$ cat src/rtl/aes_pkg.sv
// Shared AES definitions: geometry, state/column types, the round FSM
// encoding, and the GF(2^8) doubling helper used by MixColumns.
package aes_pkg;

  localparam int AES_NCOL = 4;
  localparam int AES_CW   = 32;

  typedef logic [AES_CW-1:0] aes_col_t;

  // Element [AES_NCOL-1] is the MSB column, i.e. AES column 0.
  typedef logic [AES_NCOL-1:0][AES_CW-1:0] aes_state_t;

  typedef enum logic [1:0] {
    IDLE = 2'd0,
    RUN  = 2'd1,
    DONE = 2'd2
  } aes_fsm_e;

  // Multiply by x (0x02) in GF(2^8) modulo x^8 + x^4 + x^3 + x + 1.
  function automatic logic [7:0] xtime(input logic [7:0] b);
    return {b[6:0], 1'b0} ^ (b[7] ? 8'h1b : 8'h00);
  endfunction

endpackage

$ cat src/rtl/mixcolumn_gate.sv
// Combinational MixColumns transform of a single 32-bit column.
// Byte 0 of the column is the MSB byte.
module mixcolumn_gate
  import aes_pkg::*;
(
  input  aes_col_t x,
  output aes_col_t y
);

  logic [7:0] a0, a1, a2, a3;
  logic [7:0] d0, d1, d2, d3;

  assign a0 = x[31:24];
  assign a1 = x[23:16];
  assign a2 = x[15:8];
  assign a3 = x[7:0];

  // Doubled bytes; tripling is doubling xor the byte itself.
  assign d0 = xtime(a0);
  assign d1 = xtime(a1);
  assign d2 = xtime(a2);
  assign d3 = xtime(a3);

  // Circulant matrix rows {2,3,1,1}.
  assign y[31:24] = d0 ^ (d1 ^ a1) ^ a2 ^ a3;
  assign y[23:16] = a0 ^ d1 ^ (d2 ^ a2) ^ a3;
  assign y[15:8]  = a0 ^ a1 ^ d2 ^ (d3 ^ a3);
  assign y[7:0]   = (d0 ^ a0) ^ a1 ^ a2 ^ d3;

endmodule

$ cat src/rtl/aes_mixcol_seq.sv
// Column-serial MixColumns engine: one 128-bit state per handshake, one
// column per cycle through a single shared gate, result held on out_*.
//
// Handshakes: a transfer happens on a rising edge where valid and ready are
// both high. in_valid is ignored while in_ready is low; in_state/in_bypass
// are sampled only on a transfer. Once out_valid rises it stays high with
// out_state stable until out_ready is seen. in_ready is combinational on
// out_ready in DONE so a new state can be taken on the same edge the result
// is consumed.
module aes_mixcol_seq
  import aes_pkg::*;
#(
  parameter int NCOL = AES_NCOL,
  parameter int CW   = AES_CW
) (
  input  logic               clk,
  input  logic               rst_n,
  input  logic               in_valid,
  output logic               in_ready,
  input  logic [NCOL*CW-1:0] in_state,
  input  logic               in_bypass,
  output logic               out_valid,
  input  logic               out_ready,
  output logic [NCOL*CW-1:0] out_state,
  output logic               busy
);

  localparam logic [1:0] LAST_COL = 2'(NCOL - 1);

  aes_fsm_e   state_q;
  logic [1:0] col_cnt;
  aes_state_t buf_q;
  logic       byp_q;

  logic       accept;
  logic [1:0] col_idx;
  aes_col_t   gate_x;
  aes_col_t   gate_y;

  // Column c lives in packed element NCOL-1-c, which for a 2-bit counter is ~c.
  assign col_idx = ~col_cnt;
  assign gate_x  = buf_q[col_idx];

  mixcolumn_gate u_gate (
    .x (gate_x),
    .y (gate_y)
  );

  // Ready in IDLE, or in DONE when the held result is being consumed.
  assign in_ready  = rst_n && ((state_q == IDLE) || ((state_q == DONE) && out_ready));
  assign accept    = in_valid && in_ready;
  assign out_valid = (state_q == DONE);
  assign out_state = buf_q;
  assign busy      = (state_q != IDLE);

  // Control FSM together with the state buffer and column counter.
  always_ff @(posedge clk or negedge rst_n) begin
    if (!rst_n) begin
      state_q <= IDLE;
      col_cnt <= 2'd0;
      buf_q   <= '0;
      byp_q   <= 1'b0;
    end else begin
      case (state_q)
        IDLE: begin
          if (accept) begin
            buf_q   <= in_state;
            byp_q   <= in_bypass;
            col_cnt <= 2'd0;
            state_q <= in_bypass ? DONE : RUN;
          end
        end
        RUN: begin
          if (!byp_q) begin
            buf_q[col_idx] <= gate_y;
          end
          if (col_cnt == LAST_COL) begin
            col_cnt <= 2'd0;
            state_q <= DONE;
          end else begin
            col_cnt <= col_cnt + 2'd1;
          end
        end
        DONE: begin
          // buf_q is untouched here unless the result is consumed.
          if (out_ready) begin
            if (accept) begin
              buf_q   <= in_state;
              byp_q   <= in_bypass;
              col_cnt <= 2'd0;
              state_q <= in_bypass ? DONE : RUN;
            end else begin
              state_q <= IDLE;
            end
          end
        end
        default: begin
          state_q <= IDLE;
          col_cnt <= 2'd0;
        end
      endcase
    end
  end

endmodule

$ cat config.mk
export PLATFORM = ihp-sg13g2
export DESIGN_NAME = aes_mixcol_seq
export DESIGN_NICKNAME = d
export VERILOG_FILES = /design/src/rtl/aes_pkg.sv /design/src/rtl/mixcolumn_gate.sv /design/src/rtl/aes_mixcol_seq.sv
export SDC_FILE = /design/constraint.sdc
export NUM_CORES = 1
export LEC_CHECK = 0
export BUFFER_PORTS_ARGS = -buffer_cell sg13g2_buf_2
export CORE_MARGIN = 17
export CORE_UTILIZATION = 35
export DETAILED_ROUTE_END_ITERATION = 8
export GPL_TIMING_DRIVEN = 0
export PLACE_DENSITY = 0.63
export SYNTH_ARGS = -nofsm -noshare
export SYNTH_HDL_FRONTEND = slang
export SYNTH_SLANG_ARGS = --single-unit
$ cat constraint.sdc
create_clock -name clk -period 2.2 [get_ports clk]
set_clock_uncertainty 0.2 [all_clocks]
set_input_delay 0.22 -clock clk [delete_from_list [all_inputs] [get_ports clk]]
set_output_delay 0.22 -clock clk [all_outputs]
set_load 0.02 [all_outputs]
==> results.md, run 1 <==
- Share of layout cells above drive strength 1: about 27%
- Max-Cap Viols: 0
- Min-delay worst type: input port to async pin
- Metal4 wire length: between 3 and 4 mm
- Fmax: ~470 MHz
- Routed WL: approximately 57 mm
- Min Tclk post-route: about 2.1 ns
- Final Cycle Share: a little over nine tenths
- Warnings from Yosys: 1
- Placement Rows: 53
- DRC errors left: 0
- Tot GR Track Use: a little over an eighth
- Slew Viols, Final: 0
- CTS buffer count: 49
- Worst Path Required: between 2 and 2.5 ns
- Cells after Synth: approximately 800
- Setup violators final: 0
- Run status: finished, violations left
- Crit path kind: flop to flop
- Yosys cell types: 27
- Number of global-route vias before repair: between 8000 and 9000
- Die span in y: 236 um
- Nature of the critical path startpoint: flop
- Antenna diode count: 0
- Top cell type's share of synthesized area: 45.4%
- Worst setup path end: out_state[13]
- Root buffer cell: buf_8
- Post-DR vias/cell: about 6.6
- Die W: ~240 um
- Initial Utilization: 35.4%
- Drt pass-1 iters: 5
- Avg Cell Area, Syn: 18.3 sq um
- Worst slew pin tran: 0.338 ns
- I/O pin count: roughly 260
- R2r worst-path depth: 11
- Worst-path maximum fanout: 8
- Total nets after synthesis: 919
- DR vias: about 9000
- Largest area contributor in the netlist: dfrbpq_1
- First-pass GRT wire length: a little under 80 mm
- Die Footprint: approximately 0.056 sq mm
- Top cells by area, synth: dfrbpq_1 45%, xnor2_1 8.8%, mux4_1 8.5%, a221oi_1 7.2%, and3_1 5.0%
- Core Footprint: between 0.04 and 0.05 sq mm
- WP data arrival: between 2 and 2.5 ns
- Worst slew margin: 86.5%
- Reg-to-Reg Start: state_q[0]
- Fin Setup TNS: 0 ns
- Tap Cells: 0
- Clock insertion delay at the later pin of the skew report: between 0.3 and 0.4 ns
- Final Hold Viols: 0
- DRT Metal2 WL: roughly 26 mm
- Routability cong.: 0.560
- R2R setup slack: approximately 0.061 ns
- Failing checks: max-fanout violations
- Dpl cells: 1136
- R2r endpoint: out_state[13]
- CTS tree: done
- Antenna Violating Nets Remaining: 0
- Post-Layout Cell Count: between 1000 and 1500
- Pin count of the biggest net entering global routing: 17
- Buffers added on ports: ~260
- Max clock buf depth: 3
- H-tree Lvls: 5
- HPWL Detailed: 44.2 mm
- Routed WL per cell: between 40 and 50 um
- Worst setup startpoint: state_q[0]
- Crit end category: flop
- Post-synthesis cell area: between 0.01 and 0.015 sq mm
- Final #Nets: about 1500
- WL Metal3: approximately 26 mm
- Detailed Route Iter0 Violations: about 750
- Initial antenna violation count: 0
- Seq cells post-synth: 133
- Max-fanout violation count: 1
- Reg clk slew, reported paths: 0.03 ns
- Register area share after synthesis: roughly 45%
- Area grow syn2layout: 48.6%
- GRT Residual Overflow: 0
- Clock Sinks: 133
-- synth_stat cells --
library cell and count:
xnor2_1 87, nor2b_1 3, o21ai_1 47, mux4_1 32, mux2_1 1, inv_1 6
dfrbpq_1 133, buf_16 2, nand2b_1 3, buf_4 3, buf_1 61, xor2_1 23
or4_1 1, nand2_1 71, or2_1 5, nand3_1 2, and2_1 13, and4_1 1
nor2_1 53, buf_2 10, nor3_1 37, a21oi_1 58, nor4_1 4, nand4_1 1
and3_1 56, buf_8 2, a221oi_1 71
-- worst max-delay path: stages, from the launching register on --
cell	delay [ns]
dfrbpq_1	0.16
buf_1	0.13
inv_1	0.12
and4_1	0.20
buf_2	0.15
buf_2	0.12
buf_2	0.15
buf_2	0.13
buf_2	0.17
buf_1	0.16
buf_4	0.18
a221oi_1	0.11
-- layout make-up --
type | instances | area (sq um)
Buffer | 78 | 724
Clock buffer | 49 | 1500
Clock inverter | 5 | 27.2
Fill cell | 2215 | 19200
Inverter | 6 | 32.7
Multi-Input combinational cell | 569 | 7100
Sequential cell | 133 | 6520
Timing Repair Buffer | 498 | 5420
-- worst min path at each step --
stage / to / slack [ns] / cells past startpoint
after floorplan: byp_q / 0.12 / 0
after detailed placement: out_state[50] / 0.11 / 2
after global placement: out_state[48] / 0.11 / 2
after global routing: state_q[0] / 0.07 / 2
after CTS: state_q[0] / 0.07 / 2
final: state_q[0] / 0.08 / 2
-- registers in the layout (all words and copies together) (netlist names) --
register,count
state_q,2
out_state,128
byp_q,1
col_cnt,2
-- cell families after synthesis --
kind of cell / share of synthesized area [%]
simple gates: 15.8
compound gates: 13.8
flops: 45.4
xor+xnor: 11.1
buf+inv: 5.21
mux: 8.63
-- per-stage QoR --
stage | cell area (sq um) | utilization, % | hold WS [ns] | worst slack [ns]
floorplan | 14300 | - | 0.117 | 0.549
global placement | 16700 | 41.3 | 0.108 | -1.28
detailed placement | 17400 | 42.9 | 0.112 | -0.728
CTS | 21200 | 52.3 | 0.0717 | 0.00481
global route | 21300 | 52.7 | 0.0650 | -0.0151
finish | 21300 | 52.7 | 0.0780 | 0.0607
-- layout by cell type, fill, tap and decap left out, drive strengths merged, types with 13 or more instances in the layout --
cell type    netlist  routed
xnor2             87      87
mux4              32      32
dfrbpq           133     133
nand2             71      71
nor3              37      37
dlygate4sd3        0     130
and3              56      56
nor2              53      53
a21oi             58      58
o21ai             47      47
a221oi            71      71
buf               78     495
and2              13      13
xor2              23      23
-- repair_timing --
item                       in CTS  in global routing
pin swaps                       8                  4
setup buffers                  10                  8
setup endpoints to repair     127                 95
hold buffers                  130                  0
gates resized for setup        22                 18
hold endpoints to repair      131                  0
-- layer usage --
layer / vias up / global-route usage (%) / part of all wire (%)
Metal5: - / 0 / 0.13
Metal4: 12 / 0.676 / 6.8
Metal3: 434 / 22.0 / 46
Metal2: 4287 / 30.7 / 47
Metal1: 4106 / - / -
Power of run 1 is not shown: default switching activity piles up to over one toggle a cycle in this logic, so the estimate is an artifact.
==> run 2, diff against run 1 <==
ABC_AREA = 1   (was not set)
PLACE_DENSITY = 0.6   (was 0.63)
==> results.md, run 2 <==
- Nature of the critical path startpoint: flop
- List of most frequent post-synthesis cells: 357 x nand2_1, 257 x a21oi_1, 188 x nor2_1, 178 x nand3_1, 133 x dfrbpq_1
- Register area share after synthesis: approximately 36%
- Final Hold Viols: 0
- Core Footprint: around 0.052 sq mm
- Slew Viols, Final: 0
- Area grow syn2layout: 42.2%
- R2r worst-path depth: 16
- Max clock buf depth: 3
- CTS tree: done
- Final #Nets: 2224
- Crit end category: flop
- Die span in y: roughly 260 um
- DRC errors left: 0
- Top cell type's share of synthesized area: a little over a third
- Die Footprint: between 0.06 and 0.07 sq mm
- Post-synthesis cell area: approximately 0.018 sq mm
- Antenna Violating Nets Remaining: 0
- WP data arrival: roughly 2.2 ns
- H-tree Lvls: 5
- Clock Sinks: 133
- Avg Cell Area, Syn: roughly 12 sq um
- Total nets after synthesis: 1638
- GRT Residual Overflow: 0
- Max-fanout violation count: 1
- Min Tclk post-route: about 2.2 ns
- Cell with the most instances after synthesis: nand2_1
- Area of placed instances: around 0.021 sq mm
- Reg clk slew, reported paths: ~0.030 ns
- Run status: finished, violations left
- Warnings from Yosys: 1
- DR vias: 13200
- Worst Path Required: roughly 2.2 ns
- First-pass GRT wire length: about 110 mm
- Final Cycle Share: between 90 and 100%
- Worst slew pin tran: 0.405 ns
- Largest area contributor in the netlist: dfrbpq_1
- Antenna diode count: 0
- Drt pass-1 iters: 5
- Routed WL: 81.8 mm
- Crit path kind: flop to flop
- Pin count of the biggest net entering global routing: 17
- Die W: between 200 and 300 um
- Initial Utilization: between 30% and 40%
- Seq cells post-synth: about 130
- Design area: 0.0261 sq mm
- Synth Flop Type: dfrbpq_1
- DRT Metal2 WL: between 30 and 40 mm
- Failing checks: max-fanout violations
- Yosys cell types: 27
- Clock insertion delay at the later pin of the skew report: about 0.38 ns
- Most frequent cells in the layout: 331 x nand2_1, 314 x buf_2, 255 x a21oi_1, 179 x nor2_1, 178 x nand3_1
- I/O pin count: approximately 260
- Post-DR vias/cell: around 6.3
- Share of layout cells above drive strength 1: a little over a quarter
- Routed WL per cell: around 39 um
- Most common cell after layout, fill and taps aside: nand2_1
- Fmax: about 460 MHz
- Detailed Route Iter0 Violations: roughly 1200
- HPWL Detailed: between 60 and 70 mm
- Setup violators final: 0
- Worst-path maximum fanout: 8
- Routability cong.: between 0.5 and 0.6
- Max reg flops: approximately 130
- Top cells by area, synth: dfrbpq_1 36%, nand2_1 14%, a21oi_1 13%, nand3_1 8.8%, nor2_1 7.4%
- CTS buffer count: ~50
- WL Metal3: roughly 38 mm
- Initial antenna violation count: 0
- Fillcell total: 3129
- Cells after Synth: between 1500 and 2000
- Buffers added on ports: around 260
- Placement Rows: 60
- Min-delay worst type: input port to async pin
- Worst slew margin: a little over four fifths
- Max-Cap Viols: 0
- Tap Cells: 0
- Tot GR Track Use: 15.2%
- Number of global-route vias before repair: ~13000
- Metal4 wire length: 7.77 mm
- Root buffer cell: buf_8
==> run 2: metal layers <==
layer | share of wire (%) | track usage, % | vias up
Metal1 | - | - | 6158
Metal4 | 9.5 | 2.40 | 23
Metal2 | 44 | 33.9 | 6263
Metal5 | 0.25 | 0 | -
Metal3 | 46 | 25.5 | 736
==> run 2: area by class of cell <==
class,instances,area (sq um),share of cell area [%]
sequential,133,6520,25.0
buffer,86,985,3.78
inverter,83,474,1.82
timing repair buffer,535,6020,23.1
clock inverter,5,27.2,0.104
multi-input combinational,1203,10500,40.4
clock buffer,49,1500,5.77
==> run 2: critical path, stage by stage, from the launching register on <==
cell and delay, ns:
dfrbpq_2 0.20, buf_8 0.08, buf_16 0.07, buf_8 0.08
nor2_2 0.11, buf_8 0.12, buf_8 0.09, buf_4 0.15
nand2_1 0.08, nor2b_1 0.09, nand2_2 0.08, nand2_1 0.09
nand2_2 0.07, nand3b_1 0.08, buf_4 0.11, nand3_1 0.21
a21oi_1 0.12
==> run 2: stage by stage <==
step,setup TNS (ns),util (%),cells,setup slack (ns),hold slack [ns]
5_1_grt,-0.0383,50.3,2094,-0.0199,0.0805
3_3_place_gp,-168.45,40.0,1768,-1.17,0.0810
2_1_floorplan,0,-,1505,0.606,0.0679
4_1_cts,0,49.4,2074,0.00330,0.0503
6_report,0,50.3,2094,0.0180,0.0920
3_5_place_dp,-109.43,41.3,1866,-1.02,0.0852
==> run 2: path summary, 6_finish.rpt <==
kind,from,slack [ns],endpoint
setup / recovery,col_cnt[1],0.02,out_state[6]
hold / removal,rst_n,0.09,out_state[80]
setup reg to reg,col_cnt[1],0.02,out_state[6]
hold reg to reg,byp_q,0.09,byp_q
max in group asynchronous,rst_n,1.10,out_state[40]
min in group clk,byp_q,0.09,byp_q
==> run 2: cells by family after synthesis <==
kind of cell / Yosys count / share of synthesized area (%)
compound gates: 270 / 13.5
xor+xnor: 54 / 4.28
buf+inv: 169 / 7.74
flops: 133 / 35.6
simple gates: 879 / 39.0
==> run 2: repair_timing <==
action                                  in CTS  in global routing
hold buffers                               132                  1
endpoints found under the setup margin     131                128
pin swaps                                   14                 19
gates resized for setup                     84                 66
endpoints found under the hold margin      134                  5
setup buffers                               23                 19
Power of run 2 is left out for the same reason.
==> run 3, diff against run 2 <==
BUFFER_PORTS_ARGS = not set   (was -buffer_cell sg13g2_buf_2)
DONT_BUFFER_PORTS = 1   (was not set)
PLACE_DENSITY = 0.54   (was 0.6)
==> results.md, run 3 (synthesis results as in run 2) <==
- Antenna diode count: 0
- Buffers added on ports: 0
- Tot GR Track Use: 15.0%
- I/O pin count: ~260
- Final Hold Viols: 0
- Min Tclk post-route: between 2 and 2.5 ns
- Post-DR vias/cell: between 6 and 7
- Pre-CTS setup slack: -0.979 ns
- Fmax: approximately 470 MHz
- Crit end category: flop
- Setup violators final: 0
- Crit path kind: flop to flop
- CTS buffer count: a little under 50
- Reg-to-Reg Start: col_cnt[1]
- DR vias: around 12000
- Dpl cells: 1580
- Hold depth: 7
- Nature of the critical path startpoint: flop
- Reg clk slew, reported paths: ~0.030 ns
- Most common cell after layout, fill and taps aside: nand2_1
- Clock Sinks: between 100 and 150
- Worst Slack Setup Final: 0.0728 ns
- Root buffer cell: buf_8
- Antenna Violating Nets Remaining: 0
- H-tree Lvls: 5
- Post-Layout Cell Count: approximately 1800
- Hold wc startpoint: rst_n
- Most frequent cells in the layout: 327 x nand2_1, 253 x a21oi_1, 180 x nor2_1, 178 x nand3_1
- Worst-path maximum fanout: 8
- FF/Latch Area: about 0.0065 sq mm
- CP bufs+invs: 11
- Worst Path Required: 2.25 ns
- Die W: 263 um
- Drt pass-1 iters: 5
- Crit-path most repeated cell: buf_8
- Pin count of the biggest net entering global routing: 135
- R2r worst-path depth: 15
- Max clock buf depth: 3
- Initial antenna violation count: 0
- Worst setup startpoint: col_cnt[1]
- Tap Cells: 0
- Failing checks: max-fanout violations
- Slew Viols, Final: 0
- Max-Cap Viols: 0
- CTS tree: done
- Fillcell total: ~3300
- Multi-input gate area: about 0.011 sq mm
- Clock insertion delay at the later pin of the skew report: approximately 0.38 ns
- WP data arrival: between 2 and 2.5 ns
- Critical path depth: 15
- Detailed Route Iter0 Violations: roughly 940
- Number of global-route vias before repair: around 12000
- DRC errors left: 0
- Worst path cell trace: buf_8 -> buf_16 -> buf_8 -> nor2_2 -> buf_8 -> buf_16 -> buf_8 -> buf_8 -> nor2b_2 -> buf_8 -> buf_1 -> buf_2 -> buf_4 -> nand3_1 -> a21oi_1
- HPWL Detailed: about 64 mm
- Slowest Stage Delay on Critical Path: between 0.15 and 0.2 ns
- CP delay by family, top: buffers and inverters
- Worst path slowest cell: buf_4
- Run status: finished, violations left
- Worst slew pin tran: between 0.6 and 0.7 ns
- Final #Nets: ~1900
- First-pass GRT wire length: about 110 mm
- Routability cong.: around 0.56
- Area grow syn2layout: 29.9%
- Min-delay worst type: input port to flop
- Worst slew margin: between 70% and 80%
- Max-fanout violation count: 4
- Placement Rows: 60
- Max reg flops: 128
- Die Footprint: a little under 0.07 sq mm
- Share of layout cells above drive strength 1: between 10% and 20%
- Final Cycle Share: between 90% and 100%
- GRT Residual Overflow: 0
- Initial Utilization: between 30% and 40%
- Die span in y: between 200 and 300 um
- Fin Setup TNS: 0 ns
- Routed WL: approximately 80 mm
- Routed WL per cell: 44.6 um
- RSZ-0062 raised after global routing: yes
- Core Footprint: 0.0518 sq mm
[run 3: cell count changes in the layout (fill, tap and decap cells not counted), sizes merged]
cell / before / now
buf: 537 / 261
[run 3: area by class of cell]
cell class	instances	area share (%)
Clock inverter	5	0.114
Clock buffer	49	6.32
Multi-Input combinational cell	1203	44.3
Timing Repair Buffer	259	15.5
Buffer	86	4.32
Sequential cell	133	27.4
Inverter	83	2.01
[run 3: stage by stage]
step / hold slack [ns] / area, sq um / utilization, %
2_1_floorplan: 0.0679 / 18300 / -
3_3_place_gp: 0.0813 / 18300 / 35.4
3_5_place_dp: 0.0901 / 18900 / 36.4
4_1_cts: -0.166 / 22900 / 44.3
5_1_grt: 0.0764 / 23800 / 45.9
6_report: 0.0923 / 23800 / 45.9
[run 3: timing repair]
action | in CTS | in global routing
endpoints found under the hold margin | 222 | 46
pin swaps | 10 | 30
gates resized for setup | 68 | 80
setup buffers | 18 | 31
hold buffers | 131 | 4
setup endpoints to repair | 129 | 127
gates cloned | 0 | 0
[run 3: per-layer routing]
layer   global-route usage [%]  vias to the layer above  wire [um]
Metal1                       -                     5610          -
Metal2                    33.6                     5923      35600
Metal3                    25.6                      672      38200
Metal4                    1.62                       36       6840
Metal5                  0.0250                        -        399
[run 3: worst register-to-register path: stages, from the launching register on]
cell and delay, ns:
dfrbpq_1 0.18, buf_8 0.08, buf_16 0.07, buf_8 0.09
nor2_2 0.13, buf_8 0.12, buf_16 0.08, buf_8 0.09
buf_8 0.10, nor2b_2 0.13, buf_8 0.09, buf_1 0.07
buf_2 0.15, buf_4 0.19, nand3_1 0.15, a21oi_1 0.08
[run 3: final timing paths]
check | slack [ns] | end
max in group asynchronous | 0.21 | out_state[7]
hold reg to reg | 0.10 | byp_q
setup / recovery | 0.07 | out_state[127]
hold / removal | 0.09 | out_state[64]
setup reg to reg | 0.07 | out_state[127]
min in group asynchronous | 0.73 | out_state[84]
Power of run 3 is left out for the same reason.
